### config.mk
export PLATFORM = asap7
export DESIGN_NAME = ram_bus_arbiter_flat
export DESIGN_NICKNAME = d
export VERILOG_FILES = /design/src/rtl/ram_bus_arbiter_pkg.sv /design/src/rtl/ram_bus_arbiter_if.sv /design/src/rtl/ram_bus_arbiter_lane_decode.sv /design/src/rtl/ram_bus_arbiter.sv /design/src/flat_wrapper.sv
export SDC_FILE = /design/constraint.sdc
export NUM_CORES = 1
export LEC_CHECK = 0
export BUFFER_PORTS_ARGS = -buffer_cell BUFx2_ASAP7_75t_R
export CORE_MARGIN = 0.75
export CORE_UTILIZATION = 50
export CORNER = WC
export DETAILED_ROUTE_END_ITERATION = 6
export GPL_TIMING_DRIVEN = 0
export PLACE_DENSITY = 0.73
export SETUP_SLACK_MARGIN = 20.0
export SYNTH_ARGS = -nofsm -noshare
export SYNTH_HDL_FRONTEND = slang
export SYNTH_SLANG_ARGS = --single-unit
### constraint.sdc
# times in ps, capacitances in fF
create_clock -name sysClk -period 390 [get_ports sysClk]
set_clock_uncertainty 10 [all_clocks]
set_input_delay 117 -clock sysClk [delete_from_list [all_inputs] [get_ports sysClk]]
set_output_delay 117 -clock sysClk [all_outputs]
set_load 1 [all_outputs]
### src/rtl/ram_bus_arbiter_pkg.sv
// Shared types and the byte-lane decode used by the SRAM bank arbiter.
// Lane n is byte offset n within the 32-bit word and maps to chip enable [3-n].
package ram_arb_pkg;

  typedef enum logic [2:0] {
    sIDLE     = 3'd0,
    sCPU_ACT  = 3'd1,
    sCPU_WAIT = 3'd2,
    sCPU_TERM = 3'd3,
    sDMA_ACT  = 3'd4,
    sDMA_WAIT = 3'd5,
    sDMA_DONE = 3'd6,
    sRECOV    = 3'd7
  } state_t;

  typedef enum logic {
    OWN_CPU = 1'b0,
    OWN_DMA = 1'b1
  } owner_t;

  localparam logic [1:0] SIZ_LONG  = 2'd0;
  localparam logic [1:0] SIZ_BYTE  = 2'd1;
  localparam logic [1:0] SIZ_WORD  = 2'd2;
  localparam logic [1:0] SIZ_3BYTE = 2'd3;

  // Active-low CE mask for a write: lanes from A up to the operand end, clipped at lane 3.
  function automatic logic [3:0] lane_mask(input logic [1:0] siz, input logic [1:0] a);
    logic [2:0] lo;
    logic [2:0] hi;
    logic [3:0] ce_n;
    lo = {1'b0, a};
    case (siz)
      SIZ_BYTE:  hi = lo;
      SIZ_WORD:  hi = lo + 3'd1;
      SIZ_3BYTE: hi = lo + 3'd2;
      default:   hi = 3'd3;
    endcase
    if (hi > 3'd3) hi = 3'd3;
    ce_n = 4'hF;
    for (int n = 0; n < 4; n++) begin
      if ((3'(n) >= lo) && (3'(n) <= hi)) ce_n[3-n] = 1'b0;
    end
    return ce_n;
  endfunction

endpackage

### src/rtl/ram_bus_arbiter_if.sv
// Request/strobe bundle between the bus masters, the SRAM bank and the arbiter.
interface ram_bus_arbiter_if;

  logic       cpuReq;
  logic       cpuRnW;
  logic [1:0] cpuSiz;
  logic [1:0] cpuA;
  logic [1:0] nDsackRam;
  logic       dmaReq;
  logic       dmaRnW;
  logic       dmaGnt;
  logic       dmaDone;
  logic       busSel;
  logic [3:0] nRamCE;
  logic       nRamOE;
  logic       nRamWE;

  modport slave (
    input  cpuReq, cpuRnW, cpuSiz, cpuA, dmaReq, dmaRnW,
    output nDsackRam, dmaGnt, dmaDone, busSel, nRamCE, nRamOE, nRamWE
  );

  modport master (
    output cpuReq, cpuRnW, cpuSiz, cpuA, dmaReq, dmaRnW,
    input  nDsackRam, dmaGnt, dmaDone, busSel, nRamCE, nRamOE, nRamWE
  );

endinterface

### src/rtl/ram_bus_arbiter_lane_decode.sv
// Combinational wrapper around lane_mask so the write lane decode stands alone.
module ram_lane_decode
  import ram_arb_pkg::*;
(
  input  logic [1:0] i_siz,
  input  logic [1:0] i_a,
  output logic [3:0] o_ce_n
);

  assign o_ce_n = lane_mask(i_siz, i_a);

endmodule

### src/rtl/ram_bus_arbiter.sv
// SRAM bank arbiter between the 68030 and the secondary master: round-robin grant,
// wait-state sequenced CE/OE/WE, 32-bit DSACK termination and a forced recovery gap.
module ram_bus_arbiter
  import ram_arb_pkg::*;
#(
  parameter int WAIT_STATES  = 2,
  parameter int RECOV_CYCLES = 1
) (
  input  logic              sysClk,
  input  logic              reset,
  ram_bus_arbiter_if.slave  bus
);

  localparam logic [2:0] WS = 3'(WAIT_STATES);
  localparam logic [2:0] RC = 3'(RECOV_CYCLES);

  state_t     r_state;
  owner_t     r_last;
  logic [2:0] r_cnt;
  logic [1:0] r_dsack_n;
  logic       r_dma_gnt;
  logic       r_dma_done;
  logic       r_bus_sel;
  logic [3:0] r_ce_n;
  logic       r_oe_n;
  logic       r_we_n;

  logic [3:0] w_lane_ce_n;
  logic [3:0] w_cpu_ce_n;

  ram_lane_decode u_lane_decode (
    .i_siz  (bus.cpuSiz),
    .i_a    (bus.cpuA),
    .o_ce_n (w_lane_ce_n)
  );

  // Reads enable every lane; the CPU picks its bytes off the 32-bit bus.
  assign w_cpu_ce_n = bus.cpuRnW ? 4'h0 : w_lane_ce_n;

  assign bus.nDsackRam = r_dsack_n;
  assign bus.dmaGnt    = r_dma_gnt;
  assign bus.dmaDone   = r_dma_done;
  assign bus.busSel    = r_bus_sel;
  assign bus.nRamCE    = r_ce_n;
  assign bus.nRamOE    = r_oe_n;
  assign bus.nRamWE    = r_we_n;

  always_ff @(posedge sysClk or posedge reset) begin
    if (reset) begin
      r_state    <= sIDLE;
      r_last     <= OWN_DMA;
      r_cnt      <= 3'd0;
      r_dsack_n  <= 2'b11;
      r_dma_gnt  <= 1'b0;
      r_dma_done <= 1'b0;
      r_bus_sel  <= 1'b0;
      r_ce_n     <= 4'hF;
      r_oe_n     <= 1'b1;
      r_we_n     <= 1'b1;
    end else begin
      case (r_state)
        sIDLE: begin
          if (bus.cpuReq && (!bus.dmaReq || (r_last == OWN_DMA))) begin
            r_state   <= sCPU_ACT;
            r_bus_sel <= 1'b0;
          end else if (bus.dmaReq) begin
            r_state   <= sDMA_ACT;
            r_dma_gnt <= 1'b1;
            r_bus_sel <= 1'b1;
          end
        end

        sCPU_ACT: begin
          if (!bus.cpuReq) begin
            r_state <= sRECOV;
            r_cnt   <= RC;
            r_ce_n  <= 4'hF;
            r_oe_n  <= 1'b1;
            r_we_n  <= 1'b1;
          end else begin
            r_ce_n  <= w_cpu_ce_n;
            r_oe_n  <= ~bus.cpuRnW;
            r_we_n  <= bus.cpuRnW;
            r_cnt   <= WS;
            r_state <= (WS == 3'd0) ? sCPU_TERM : sCPU_WAIT;
          end
        end

        sCPU_WAIT: begin
          if (!bus.cpuReq) begin
            r_state <= sRECOV;
            r_cnt   <= RC;
            r_ce_n  <= 4'hF;
            r_oe_n  <= 1'b1;
            r_we_n  <= 1'b1;
          end else if (r_cnt <= 3'd1) begin
            r_state <= sCPU_TERM;
          end else begin
            r_cnt <= r_cnt - 3'd1;
          end
        end

        // WE is released as DSACK goes out so the write ends before the CPU moves on.
        sCPU_TERM: begin
          r_last <= OWN_CPU;
          if (bus.cpuReq) begin
            r_dsack_n <= 2'b00;
            r_we_n    <= 1'b1;
          end else begin
            r_state   <= sRECOV;
            r_cnt     <= RC;
            r_dsack_n <= 2'b11;
            r_ce_n    <= 4'hF;
            r_oe_n    <= 1'b1;
            r_we_n    <= 1'b1;
          end
        end

        sDMA_ACT: begin
          r_ce_n  <= 4'h0;
          r_oe_n  <= ~bus.dmaRnW;
          r_we_n  <= bus.dmaRnW;
          r_cnt   <= WS;
          r_state <= (WS == 3'd0) ? sDMA_DONE : sDMA_WAIT;
        end

        sDMA_WAIT: begin
          if (r_cnt <= 3'd1) r_state <= sDMA_DONE;
          else               r_cnt   <= r_cnt - 3'd1;
        end

        sDMA_DONE: begin
          r_dma_done <= 1'b1;
          r_we_n     <= 1'b1;
          r_last     <= OWN_DMA;
          r_cnt      <= RC;
          r_state    <= sRECOV;
        end

        // Bus select drops with the grant so the mux never points at an idle master.
        sRECOV: begin
          r_dsack_n  <= 2'b11;
          r_dma_gnt  <= 1'b0;
          r_dma_done <= 1'b0;
          r_bus_sel  <= 1'b0;
          r_ce_n     <= 4'hF;
          r_oe_n     <= 1'b1;
          r_we_n     <= 1'b1;
          if (r_cnt <= 3'd1) r_state <= sIDLE;
          else               r_cnt   <= r_cnt - 3'd1;
        end

        default: begin
          r_state    <= sRECOV;
          r_cnt      <= RC;
          r_dsack_n  <= 2'b11;
          r_dma_gnt  <= 1'b0;
          r_dma_done <= 1'b0;
          r_bus_sel  <= 1'b0;
          r_ce_n     <= 4'hF;
          r_oe_n     <= 1'b1;
          r_we_n     <= 1'b1;
        end
      endcase
    end
  end

endmodule

### src/flat_wrapper.sv
// flat-port wrapper written by rule: the top's interface ports become plain ports
module ram_bus_arbiter_flat import ram_arb_pkg::*;
#(
  parameter int WAIT_STATES  = 2,
  parameter int RECOV_CYCLES = 1
)
  (sysClk, reset, bus_cpuReq, bus_cpuRnW, bus_cpuSiz, bus_cpuA, bus_dmaReq, bus_dmaRnW, bus_nDsackRam, bus_dmaGnt, bus_dmaDone, bus_busSel, bus_nRamCE, bus_nRamOE, bus_nRamWE);
  ram_bus_arbiter_if bus_i ();
  input  logic sysClk;
  input  logic reset;
  input wire logic [$bits(bus_i.cpuReq)-1:0] bus_cpuReq;
  input wire logic [$bits(bus_i.cpuRnW)-1:0] bus_cpuRnW;
  input wire logic [$bits(bus_i.cpuSiz)-1:0] bus_cpuSiz;
  input wire logic [$bits(bus_i.cpuA)-1:0] bus_cpuA;
  input wire logic [$bits(bus_i.dmaReq)-1:0] bus_dmaReq;
  input wire logic [$bits(bus_i.dmaRnW)-1:0] bus_dmaRnW;
  output wire logic [$bits(bus_i.nDsackRam)-1:0] bus_nDsackRam;
  output wire logic [$bits(bus_i.dmaGnt)-1:0] bus_dmaGnt;
  output wire logic [$bits(bus_i.dmaDone)-1:0] bus_dmaDone;
  output wire logic [$bits(bus_i.busSel)-1:0] bus_busSel;
  output wire logic [$bits(bus_i.nRamCE)-1:0] bus_nRamCE;
  output wire logic [$bits(bus_i.nRamOE)-1:0] bus_nRamOE;
  output wire logic [$bits(bus_i.nRamWE)-1:0] bus_nRamWE;
  assign bus_i.cpuReq = bus_cpuReq;
  assign bus_i.cpuRnW = bus_cpuRnW;
  assign bus_i.cpuSiz = bus_cpuSiz;
  assign bus_i.cpuA = bus_cpuA;
  assign bus_i.dmaReq = bus_dmaReq;
  assign bus_i.dmaRnW = bus_dmaRnW;
  assign bus_nDsackRam = bus_i.nDsackRam;
  assign bus_dmaGnt = bus_i.dmaGnt;
  assign bus_dmaDone = bus_i.dmaDone;
  assign bus_busSel = bus_i.busSel;
  assign bus_nRamCE = bus_i.nRamCE;
  assign bus_nRamOE = bus_i.nRamOE;
  assign bus_nRamWE = bus_i.nRamWE;
  ram_bus_arbiter #(.WAIT_STATES(WAIT_STATES), .RECOV_CYCLES(RECOV_CYCLES)) u_core (.sysClk(sysClk), .reset(reset), .bus(bus_i));
endmodule
==> results of run 1 <==
-- state kept, by name, indices dropped and copies added, names as in the netlist --
| signal | count |
|---|---|
| u_core.r_state | 3 |
| u_core.bus.busSel | 1 |
| u_core.bus.nRamOE | 1 |
| u_core.r_last | 1 |
| u_core.bus.dmaDone | 1 |
| u_core.bus.dmaGnt | 1 |
| u_core.bus.nRamWE | 1 |
| u_core.bus.nRamCE | 4 |
| u_core.r_cnt | 3 |
| u_core.bus.nDsackRam | 1 |
-- layer usage --
layer,vias up,part of all wire,GRT usage
M4,21,0.077,0.01753
M7,-,0,0
M3,75,0.49,0.1538
M5,0,0.031,0.02241
M6,0,0,0
M1,553,-,-
M2,812,0.40,0.1925
-- power by group --
group / internal, mW / switching (mW) / total (mW) / leakage, nW
logic: 0.105 / 0.103 / 0.208 / 171
registers: 0.0660 / 0.0129 / 0.0789 / 42.8
clock network: 0.00813 / 0.0128 / 0.0210 / 3.77
total: 0.179 / 0.129 / 0.308 / 217
-- logic make-up (layout without fill, tap and decap cells) --
| logic type | Yosys count | in the layout | synth area share |
|---|---|---|---|
| other | 1 | 17 | 0.002404 |
| AND/OR/NAND/NOR | 49 | 49 | 0.2420 |
| AO/OA/AOI/OAI | 44 | 44 | 0.2885 |
| buffers and inverters | 27 | 58 | 0.09455 |
| XOR/XNOR | 2 | 2 | 0.01843 |
| flip-flops | 17 | 17 | 0.3542 |
-- stage by stage --
| stage | hold WS (ps) | util | instances | setup slack [ps] | TNS, ps |
|---|---|---|---|---|---|
| 3_5_place_dp | 72.25 | 0.6077 | 220 | -11.65 | -11.65 |
| 2_1_floorplan | 69.05 | - | 156 | 28.50 | 0 |
| 4_1_cts | 71.45 | 0.6278 | 228 | 15.15 | 0 |
| 3_3_place_gp | 71.31 | 0.6077 | 220 | -12.20 | -12.20 |
| 5_1_grt | 73.94 | 0.6372 | 231 | 7.045 | 0 |
| 6_report | 70.83 | 0.6372 | 231 | 14.49 | 0 |
-- worst max-delay path, stage by stage, from the launching register on --
cell,delay (ps)
DFFASRHQNx1,108
BUFx12,54
OR2x2,39
OA21x2,27
OA22x2,48
AO21x1,42
OAI21x1,14
-- worst paths after layout --
kind,slack (ps),endpoint,start
max in group asynchronous,155,u_core.bus.nRamWE,reset
hold / removal,71,u_core.bus.nRamCE[0],u_core.bus.nRamCE[0]
setup reg to reg,14,u_core.bus.nRamCE[3],u_core.r_state[0]
setup / recovery,14,u_core.bus.nRamCE[3],u_core.r_state[0]
min in group asynchronous,96,u_core.r_cnt[2],reset
hold reg to reg,71,u_core.bus.nRamCE[0],u_core.bus.nRamCE[0]
-- area by class of cell --
class,count,area (µm²)
Fill cell,185,12.92
Multi-Input combinational cell,95,10.05
Sequential cell,17,6.444
Timing Repair Buffer,27,2.143
Tap cell,44,1.283
Inverter,20,0.9331
Buffer,7,0.8019
Tie cell,17,0.7436
Clock buffer,4,0.2916
-- what timing repair did --
item,in CTS,in global routing
setup endpoints to repair,6,8
resized for setup,4,2
setup buffers,4,3
pin swaps,0,2
-- placed cells by master, fill, tap and decap left out, types with 2 or more instances in the layout --
cell type	n
OA21x2	10
OR4x1	2
DFFASRHQNx1	17
INVx2	4
AND3x1	11
OA211x2	2
NAND2x1	11
OA22x2	2
NOR2x1	8
OR2x2	4
AOI21x1	4
AND2x2	4
OR3x1	5
AO22x1	2
AO21x1	9
OAI22x1	2
BUFx2	28
BUFx6f	3
OAI21x1	6
BUFx3	6
TIEHIx1	17
AND4x1	2
INVx1	16
==> results.rst, run 1 <==
.. list-table::
   :header-rows: 1

   * - Metric
     - Value
   * - Layout Nets
     - 198
   * - Sum of overflow across all layers after global routing
     - 0
   * - Worst hold-check path type
     - register to register
   * - Seq/Total Area, Yosys
     - 0.3542
   * - Hold-fix buffer count after cts
     - 0
   * - Height of the chip
     - 7.532 µm
   * - Clock period minus worst slack
     - 375.5 ps
   * - CTS tree
     - built
   * - Unique masters post-synth
     - 34
   * - Number of H-tree branching levels
     - 1
   * - CP startpoint kind
     - register
   * - Outcome
     - completed
   * - Clk Latency, worst-skew pair
     - 67 ps
   * - Highest net fanout along the worst path
     - 10
   * - Total power draw
     - 0.3079 mW
   * - Worst-case clock buffer depth
     - 2
   * - Area Overhead vs Synth
     - 24.68%
   * - Final estimated routing congestion in global placement
     - 0.4837
   * - Data required time at the worst endpoint
     - 417 ps
   * - Flip-flop cell with the highest count after synthesis
     - DFFASRHQNx1
   * - Clock slew at the register clock pins of the worst setup and hold paths
     - 49 ps
   * - Power density over the cells
     - 13570 nW/µm²
   * - Floorplan die width
     - 7.532 µm
   * - Area share of the largest cell type after synthesis
     - 0.3542
   * - Leakage power
     - 217.5 nW
   * - Residual DRC count
     - 0
   * - Number of clock buffers inserted by TritonCTS
     - 3
   * - DRT M2 WL
     - 140 µm
   * - Total global-route track usage
     - 0.07911
   * - Die Outline Area
     - 56.73 µm²
   * - Post-detailed-route via-to-cell ratio
     - 6.325
   * - Largest cells by area after synthesis
     - DFFASRHQNx1 35%, OA21x2 5.6%, AND3x1 5.3%, NAND2x1 5.3%, AO21x1 4.3%
   * - Vias after detailed routing
     - 1461
   * - Total setup violations reported at the end of the flow
     - 0
   * - Top-Level Pins
     - 21
   * - Maximum vdd ir drop
     - 4.213 mV
   * - Share of synthesized flip-flops with an asynchronous set or reset
     - 1.000
   * - Synthesis warning total
     - 1
   * - Global-route wire length before repair
     - 585 µm
   * - Final design instance area without fill
     - 22.69 µm²
   * - Hold Vio Cnt, Final
     - 0
   * - Commonest cells post-synth
     - 18 x INVx1, 17 x DFFASRHQNx1, 11 x AND3x1, 11 x NAND2x1, 10 x OA21x2
   * - Worst hold stages
     - 1
   * - Post-synth top area cell
     - DFFASRHQNx1
   * - Pin count of the biggest net entering global routing
     - 18
   * - Routed WL
     - 350 µm
   * - Depth of the worst register-to-register path
     - 6
   * - CP arrival
     - 402 ps
   * - Routed length on M4
     - 27 µm
   * - Fraction of final layout cells sized beyond drive strength 1
     - 0.3743
   * - Buffers on Ports
     - 20
   * - Transition time at the pin with the least slew margin
     - 265.0 ps
   * - M3 layer wire length in the routed design
     - 172 µm
   * - Category of the most critical setup path
     - register to register
   * - Type of destination of the critical path
     - register
   * - Post-place instance area
     - 21.64 µm²
   * - Number of antenna repair diodes
     - 0
   * - DRT iter0 DRCs
     - 21
   * - Buffer cell driving the clock tree root
     - BUFx2
   * - Remaining antenna violation count after routing
     - 0
   * - Starting density of the core
     - 0.5111
   * - Average footprint of a synthesized cell
     - 0.1300 µm²
   * - Vias in the first global route
     - 1358
   * - Highest achievable clock rate
     - 2663 MHz
   * - Number of standard-cell rows in the floorplan
     - 22
   * - TritonCTS Sinks
     - 17
   * - Cells after Synth
     - 140
   * - First-pass iteration count of the detailed router
     - 4
   * - Count leader, synth
     - INVx1
   * - Max-slew violation count
     - 0
   * - Total of flip-flops plus latches after synthesis
     - 17
   * - Average detailed-routed wire length per instance
     - 1.515 µm
   * - Max capacitance violation total
     - 0
   * - Post-DP HPWL
     - 255.7 µm
   * - Final clock period utilization by the worst path
     - 0.9629
   * - Slew headroom
     - 0.1720
   * - Area of the core
     - 35.60 µm²
   * - RSZ-0062 raised after global routing
     - yes
   * - Cell Area, Synth
     - 18.20 µm²
No activity file was read; power rests on OpenSTA's default activity.
==> run 2: changes to the inputs <==
--- a/config.mk
+++ b/config.mk
@@ -7,11 +7,11 @@
 export LEC_CHECK = 0
 export BUFFER_PORTS_ARGS = -buffer_cell BUFx2_ASAP7_75t_R
 export CORE_MARGIN = 0.75
-export CORE_UTILIZATION = 50
+export CORE_UTILIZATION = 40
 export CORNER = WC
 export DETAILED_ROUTE_END_ITERATION = 6
 export GPL_TIMING_DRIVEN = 0
-export PLACE_DENSITY = 0.73
+export HOLD_SLACK_MARGIN = 6.0
 export SETUP_SLACK_MARGIN = 20.0
 export SYNTH_ARGS = -nofsm -noshare
 export SYNTH_HDL_FRONTEND = slang
==> constraint.sdc (replaced) <==
# times in ps, capacitances in fF
create_clock -name sysClk -period 440 [get_ports sysClk]
set_clock_uncertainty 10 [all_clocks]
set_input_delay 132 -clock sysClk [delete_from_list [all_inputs] [get_ports sysClk]]
set_output_delay 132 -clock sysClk [all_outputs]
set_load 1 [all_outputs]
==> run 2 against run 1 <==
Against the previous run:
- sequential cell count stayed put
- register-to-register slack better by 37 ps
- die area grew 20%
- first-iteration DRC count fell by 29%
- utilization is 13 points lower
- clock-buffer cell count unchanged
- cell count decreased by 1.3%
- via count down 5.7%
- sequential power fell by 8.0%
- sequential share of layout area rose by 0.65 points
- global-route usage decreased by 1.1 points
- critical path type unchanged
- largest power group unchanged
- highest routed layer unchanged
==> results.rst, run 2 (synthesized netlist as in run 1, its figures left out) <==
.. list-table::
   :header-rows: 1

   * - Metric
     - Value
   * - Remaining antenna violation count after routing
     - 0 (unchanged)
   * - Total setup violations reported at the end of the flow
     - 0 (unchanged)
   * - Layout Nets
     - 191 (-3.5%)
   * - Residual DRC count
     - 0 (unchanged)
   * - Number of placed instances with taps included
     - 224 (+1.8%)
   * - Final clock period utilization by the worst path
     - 0.8837 (-0.07919)
   * - Category of the most critical setup path
     - register to register
   * - RSZ-0062 raised after global routing
     - no
   * - CP startpoint kind
     - register
   * - Data required time at the worst endpoint
     - 473 ps (+56 ps)
   * - CP arrival
     - 421 ps (+19 ps)
   * - Area of the core
     - 43.39 µm² (+22%)
   * - Number of gates resized after CTS
     - 0 (-4)
   * - Setup slack after layout
     - 51.19 ps (+36.70 ps)
   * - Final-layout worst hold slack
     - 72.19 ps (+1.363 ps)
   * - Flip-flop count of the largest register, all copies and words added
     - 4 (unchanged)
   * - Clock slew at the register clock pins of the worst setup and hold paths
     - 51 ps (+2 ps)
   * - Maximum vdd ir drop
     - 2.044 mV (-51%)
   * - Hold Vio Cnt, Final
     - 0 (unchanged)
   * - DRT iter0 DRCs
     - 15 (-29%)
   * - Largest stage delay on the critical path
     - 134 ps (+26 ps)
   * - CP cell instances
     - AND2x2 > AO22x1 > AO22x2 > NAND2x1 > OA21x2
   * - Floorplan die width
     - 8.244 µm (+9.5%)
   * - Routed length on M4
     - 32 µm (+19%)
   * - Number of clock buffers inserted by TritonCTS
     - 3 (unchanged)
   * - Hold-fix buffer count after cts
     - 0 (unchanged)
   * - Area of the multi-input gates
     - 9.987 µm² (-0.58%)
   * - Worst-case clock buffer depth
     - 2 (unchanged)
   * - Global-route wire length before repair
     - 584 µm (-0.17%)
   * - Pin count of the biggest net entering global routing
     - 18 (unchanged)
   * - Sequential cell area
     - 6.444 µm² (unchanged)
   * - Max capacitance violation total
     - 0 (unchanged)
   * - Total global-route track usage
     - 0.06811 (-0.01100)
   * - Clock period minus worst slack
     - 388.8 ps (+13.30 ps)
   * - Leading cell types in the layout, fill and taps excluded
     - 25 x BUFx2, 18 x INVx1, 17 x DFFASRHQNx1, 17 x TIEHIx1
   * - Final design instance area without fill
     - 22.18 µm² (-2.2%)
   * - Sum of overflow across all layers after global routing
     - 0 (unchanged)
   * - Final estimated routing congestion in global placement
     - 0.5175 (+7.0%)
   * - Number of buffers and inverters on the critical path
     - 0 (-1)
   * - Type of destination of the critical path
     - register
   * - Die Outline Area
     - 67.96 µm² (+20%)
   * - Post-place instance area
     - 21.75 µm² (+0.54%)
   * - Fraction of final layout cells sized beyond drive strength 1
     - 0.3389 (-0.03544)
   * - Routed WL
     - 348 µm (-0.57%)
   * - First-pass iteration count of the detailed router
     - 2 (-2)
   * - Height of the chip
     - 8.244 µm (+9.5%)
   * - Setup repair bufs after CTS
     - 0 (-4)
   * - Buffers on Ports
     - 20 (unchanged)
   * - Number of standard-cell rows in the floorplan
     - 24 (+9.1%)
   * - Post-detailed-route via-to-cell ratio
     - 6.044 (-4.4%)
   * - Clk Latency, worst-skew pair
     - 67 ps (about the same)
   * - Filler cells
     - 261 (+41%)
   * - Number of antenna repair diodes
     - 0 (unchanged)
   * - Post-DP HPWL
     - 270.1 µm (+5.6%)
   * - Worst hold-check path type
     - register to register
   * - Setup_tns
     - 0 ps (unchanged)
   * - Outcome
     - completed
   * - Starting density of the core
     - 0.4194 (-0.09171)
   * - Slowest cell on crit path
     - DFFASRHQNx1
   * - M3 layer wire length in the routed design
     - 160 µm (-7.0%)
   * - TritonCTS Sinks
     - 17 (unchanged)
   * - Average detailed-routed wire length per instance
     - 1.526 µm (+0.74%)
   * - Leakage power
     - 206.1 nW (-5.2%)
   * - CTS tree
     - built
   * - Power density over the cells
     - 11840 nW/µm² (-13%)
   * - Setup slack at placement
     - 23.81 ps (+35.46 ps)
   * - Transition time at the pin with the least slew margin
     - 268.4 ps (+3.434 ps)
   * - Buffer cell driving the clock tree root
     - BUFx2
   * - Most common cell after layout, fill and taps aside
     - BUFx2
   * - Slew headroom
     - 0.1613 (-0.01073)
   * - Max-slew violation count
     - 0 (unchanged)
   * - Fraction of the core area covered by cells at the end of the flow
     - 0.5111 (-0.1261)
   * - Post-route insts no fill
     - 228 (-1.3%)
   * - Vias in the first global route
     - 1250 (-8.0%)
   * - Total power draw
     - 0.2626 mW (-15%)
   * - Area Overhead vs Synth
     - 21.87%
   * - Crit-path leading delay family
     - flip-flops
   * - Highest achievable clock rate
     - 2572 MHz (-3.4%)
   * - Number of H-tree branching levels
     - 1 (unchanged)
   * - Vias after detailed routing
     - 1378 (-5.7%)
   * - DRT M2 WL
     - 144 µm (+2.9%)
   * - Highest net fanout along the worst path
     - 6 (-4)
   * - Top-Level Pins
     - 21 (unchanged)
[run 2: cell count changes in the layout (fill, tap and decap cells not counted), sizes merged]
cell,delta
BUF,-7
[run 2: where the power goes]
part	switching (mW)	total, mW	internal, mW
Combinational	0.0848	0.165	0.0801
Clock	0.0120	0.0249	0.0129
Sequential	0.0141	0.0726	0.0585
[run 2: worst paths after layout]
path | slack, ps | from | depth (start not counted) | endpoint
worst min-delay path | 72 | u_core.bus.nRamCE[3] | 1 | u_core.bus.nRamCE[3]
worst max-delay path | 51 | u_core.r_state[1] | 5 | u_core.r_state[0]
min in group asynchronous | 112 | reset | 2 | u_core.bus.dmaDone
worst min register to register | 72 | u_core.bus.nRamCE[3] | 1 | u_core.bus.nRamCE[3]
worst max register to register | 51 | u_core.r_state[1] | 5 | u_core.r_state[0]
max in group asynchronous | 192 | reset | 2 | u_core.bus.nRamWE
[run 2: layout make-up]
type,count,area share
Tie cell,17,0.03353
Clock buffer,4,0.01907
Sequential cell,17,0.2906
Timing Repair Buffer,20,0.06575
Inverter,20,0.04076
Buffer,7,0.03682
Multi-Input combinational cell,95,0.4504
Tap cell,48,0.06312
[run 2: layer usage]
layer  track usage  part of all wire
M4         0.01599             0.092
M6               0                 0
M2          0.1677              0.41
M5         0.02396             0.029
M7               0                 0
M3          0.1246              0.46
[run 2: worst reg2reg max path, stage by stage, from the launching register on]
cell	delay [ps]
DFFASRHQNx1	134
AND2x2	65
AO22x1	47
AO22x2	54
NAND2x1	22
OA21x2	34
==> run 3: changes to the inputs <==
--- a/config.mk
+++ b/config.mk
@@ -6,12 +6,12 @@
 export NUM_CORES = 1
 export LEC_CHECK = 0
 export BUFFER_PORTS_ARGS = -buffer_cell BUFx2_ASAP7_75t_R
-export CORE_MARGIN = 0.75
-export CORE_UTILIZATION = 40
+export CORE_UTILIZATION = 58
 export CORNER = WC
 export DETAILED_ROUTE_END_ITERATION = 6
 export GPL_TIMING_DRIVEN = 0
 export HOLD_SLACK_MARGIN = 6.0
+export PLACE_DENSITY = 0.82
 export SETUP_SLACK_MARGIN = 20.0
 export SYNTH_ARGS = -nofsm -noshare
 export SYNTH_HDL_FRONTEND = slang
==> constraint.sdc (replaced) <==
# times in ps, capacitances in fF
create_clock -name sysClk -period 467 [get_ports sysClk]
set_clock_uncertainty 10 [all_clocks]
set_input_delay 140.1 -clock sysClk [delete_from_list [all_inputs] [get_ports sysClk]]
set_output_delay 140.1 -clock sysClk [all_outputs]
set_load 1 [all_outputs]
==> run 3 against run 2 <==
Against the previous run:
- worst hold slack got worse by 0.34 ps
- wire length decreased by 6.0%
- register-to-register slack improved by 32 ps
- critical path type is now register to output port
==> results.rst, run 3 (synthesized netlist as in run 1, its figures left out) <==
.. list-table::
   :header-rows: 1

   * - Metric
     - Value
   * - Post-detailed-route via-to-cell ratio
     - 6.459 (+6.9%)
   * - Final clock period utilization by the worst path
     - 0.8385
   * - Starting density of the core
     - 0.6058 (+0.1865)
   * - Buffer cell driving the clock tree root
     - BUFx2
   * - Slew headroom
     - 0.1891 (+0.02786)
   * - Buffers on Ports
     - 20 (unchanged)
   * - Outcome
     - completed
   * - Pin count of the biggest net entering global routing
     - 18 (unchanged)
   * - Max capacitance violation total
     - 0 (unchanged)
   * - Depth of the worst register-to-register path
     - 5 (unchanged)
   * - CTS tree
     - built
   * - Sequential cell area
     - 6.444 µm² (unchanged)
   * - Reg-to-reg endpoint
     - u_core.r_state[0]
   * - Category of the most critical setup path
     - register to output port
   * - Total global-route track usage
     - 0.07350 (+0.005395)
   * - Height of the chip
     - 7.601 µm (-7.8%)
   * - Leading cell types in the layout, fill and taps excluded
     - 26 x BUFx2, 18 x INVx1, 17 x DFFASRHQNx1, 17 x TIEHIx1
   * - Fraction of the core area covered by cells at the end of the flow
     - 0.7262 (+0.2151)
   * - Clock slew at the register clock pins of the worst setup and hold paths
     - 44 ps (-7 ps)
   * - Critical Path Sink
     - bus_nDsackRam[1]
   * - Type of destination of the critical path
     - output port
   * - Die Outline Area
     - 57.78 µm² (-15%)
   * - Area of the core
     - 30.03 µm² (-31%)
   * - Number of antenna repair diodes
     - 0 (unchanged)
   * - Filler cells
     - 167 (-36%)
   * - Total setup violations reported at the end of the flow
     - 0 (unchanged)
   * - Setup slack at placement
     - 41.74 ps (+17.93 ps)
   * - Most common cell after layout, fill and taps aside
     - BUFx2
   * - Area Overhead vs Synth
     - 19.87%
   * - CP startpoint kind
     - register
   * - Number of gates resized after CTS
     - 0 (unchanged)
   * - Worst reg2reg path startpoint
     - u_core.r_state[1]
   * - TritonCTS Sinks
     - 17 (unchanged)
   * - Floorplan die width
     - 7.601 µm (-7.8%)
   * - Global-route wire length before repair
     - 551 µm (-5.7%)
   * - Highest net fanout along the worst path
     - 3 (-3)
   * - Setup_tns
     - 0 ps (unchanged)
   * - Data required time at the worst endpoint
     - 317 ps (-156 ps)
   * - Post-DP HPWL
     - 258.4 µm (-4.3%)
   * - Residual DRC count
     - 0 (unchanged)
   * - Remaining antenna violation count after routing
     - 0 (unchanged)
   * - Hold Vio Cnt, Final
     - 0 (unchanged)
   * - Transition time at the pin with the least slew margin
     - 259.5 ps (-8.915 ps)
   * - Number of standard-cell rows in the floorplan
     - 20 (-17%)
   * - Reg-to-reg setup timing slack
     - 83 ps (+32 ps)
   * - Average detailed-routed wire length per instance
     - 1.486 µm (-2.6%)
   * - Vias in the first global route
     - 1241 (-0.72%)
   * - Area of the multi-input gates
     - 9.987 µm² (unchanged)
   * - Flip-flop count of the largest register, all copies and words added
     - 4 (unchanged)
   * - CP startpoint
     - u_core.bus.nDsackRam[0]
   * - Final estimated routing congestion in global placement
     - 0.4795 (-7.3%)
   * - Final-layout worst hold slack
     - 71.85 ps (-0.3393 ps)
   * - Fraction of final layout cells sized beyond drive strength 1
     - 0.3389 (unchanged)
   * - Worst hold-check path type
     - register to register
   * - Sum of overflow across all layers after global routing
     - 0 (unchanged)
   * - Setup repair bufs after CTS
     - 0 (unchanged)
   * - Layout Nets
     - 191 (unchanged)
   * - Leakage power
     - 202.8 nW (-1.6%)
   * - RSZ-0062 raised after global routing
     - no
   * - Clk Latency, worst-skew pair
     - 65 ps (-2 ps)
   * - Maximum vdd ir drop
     - 6.316 mV (+210%)
   * - Worst hold stages
     - 1 (unchanged)
   * - Clock period minus worst slack
     - 391.6 ps
   * - Setup slack after layout
     - 75.43 ps (+24.25 ps)
   * - Highest achievable clock rate
     - 2554 MHz
   * - Max-slew violation count
     - 0 (unchanged)
   * - CP arrival
     - 241 ps (-180 ps)
   * - DRT iter0 DRCs
     - 24 (+9)
   * - Worst-case clock buffer depth
     - 2 (unchanged)
   * - Hold-fix buffer count after cts
     - 0 (unchanged)
   * - Number of clock buffers inserted by TritonCTS
     - 3 (unchanged)
   * - Routed WL
     - 327 µm (-6.0%)
   * - Vias after detailed routing
     - 1421 (+3.1%)
   * - Number of H-tree branching levels
     - 1 (unchanged)
   * - Power density over the cells
     - 11030 nW/µm² (-6.8%)
   * - Top-Level Pins
     - 21 (unchanged)
   * - First-pass iteration count of the detailed router
     - 2 (unchanged)
## run 3: cell types whose count changed in the layout (fill, tap and decap cells not counted)
cell    before  now
BUFx10       1    0
BUFx2       25   26
## run 3: worst min path at each step
stage,startpoint,slack (ps),endpoint
after global placement,u_core.bus.nRamCE[3],72,u_core.bus.nRamCE[3]
final,u_core.bus.nRamCE[3],72,u_core.bus.nRamCE[3]
after detailed placement,u_core.bus.nRamCE[0],73,u_core.bus.nRamCE[0]
after global routing,u_core.bus.nRamCE[0],75,u_core.bus.nRamCE[0]
after CTS,u_core.bus.nRamCE[0],72,u_core.bus.nRamCE[0]
after floorplan,u_core.bus.nRamCE[0],69,u_core.bus.nRamCE[0]
## run 3: cell type report
| cell class | count | share of cell area |
|---|---|---|
| plain buffers | 7 | 0.03743 |
| flip-flops and latches | 17 | 0.2955 |
| well taps | 40 | 0.05348 |
| clock buffers | 4 | 0.01337 |
| repair buffers | 20 | 0.06684 |
| tie cells | 17 | 0.03409 |
| inverters | 20 | 0.04144 |
| multi-input cells | 95 | 0.4579 |
## run 3: layer usage
layer / up-vias / GRT usage / routed length [µm]
M6: 0 / 0 / 0
M4: 18 / 0.02210 / 43
M7: - / 0 / 0
M1: 540 / - / -
M2: 757 / 0.1739 / 117
M3: 106 / 0.1368 / 149
M5: 0 / 0.03057 / 15
## run 3: through the flow
stage / total power [mW] / cells / area, µm²
final: 0.2406 / 220 / 21.81
after global routing: 0.2506 / 220 / 21.81
after CTS: 0.2408 / 220 / 21.81
after detailed placement: 0.2242 / 216 / 21.52
after global placement: 0.2219 / 216 / 21.52
after floorplan: 0.1989 / 156 / 18.90
## run 3: worst max-delay path, cell delays in order (launching register included)
cell and delay (ps):
DFFASRHQNx1 92, INVx1 27, BUFx2 31, BUFx2 26
## run 3: where the power goes
group	internal, mW	switching [mW]
clock network	0.00677	0.0100
registers	0.0551	0.0128
logic	0.0755	0.0802
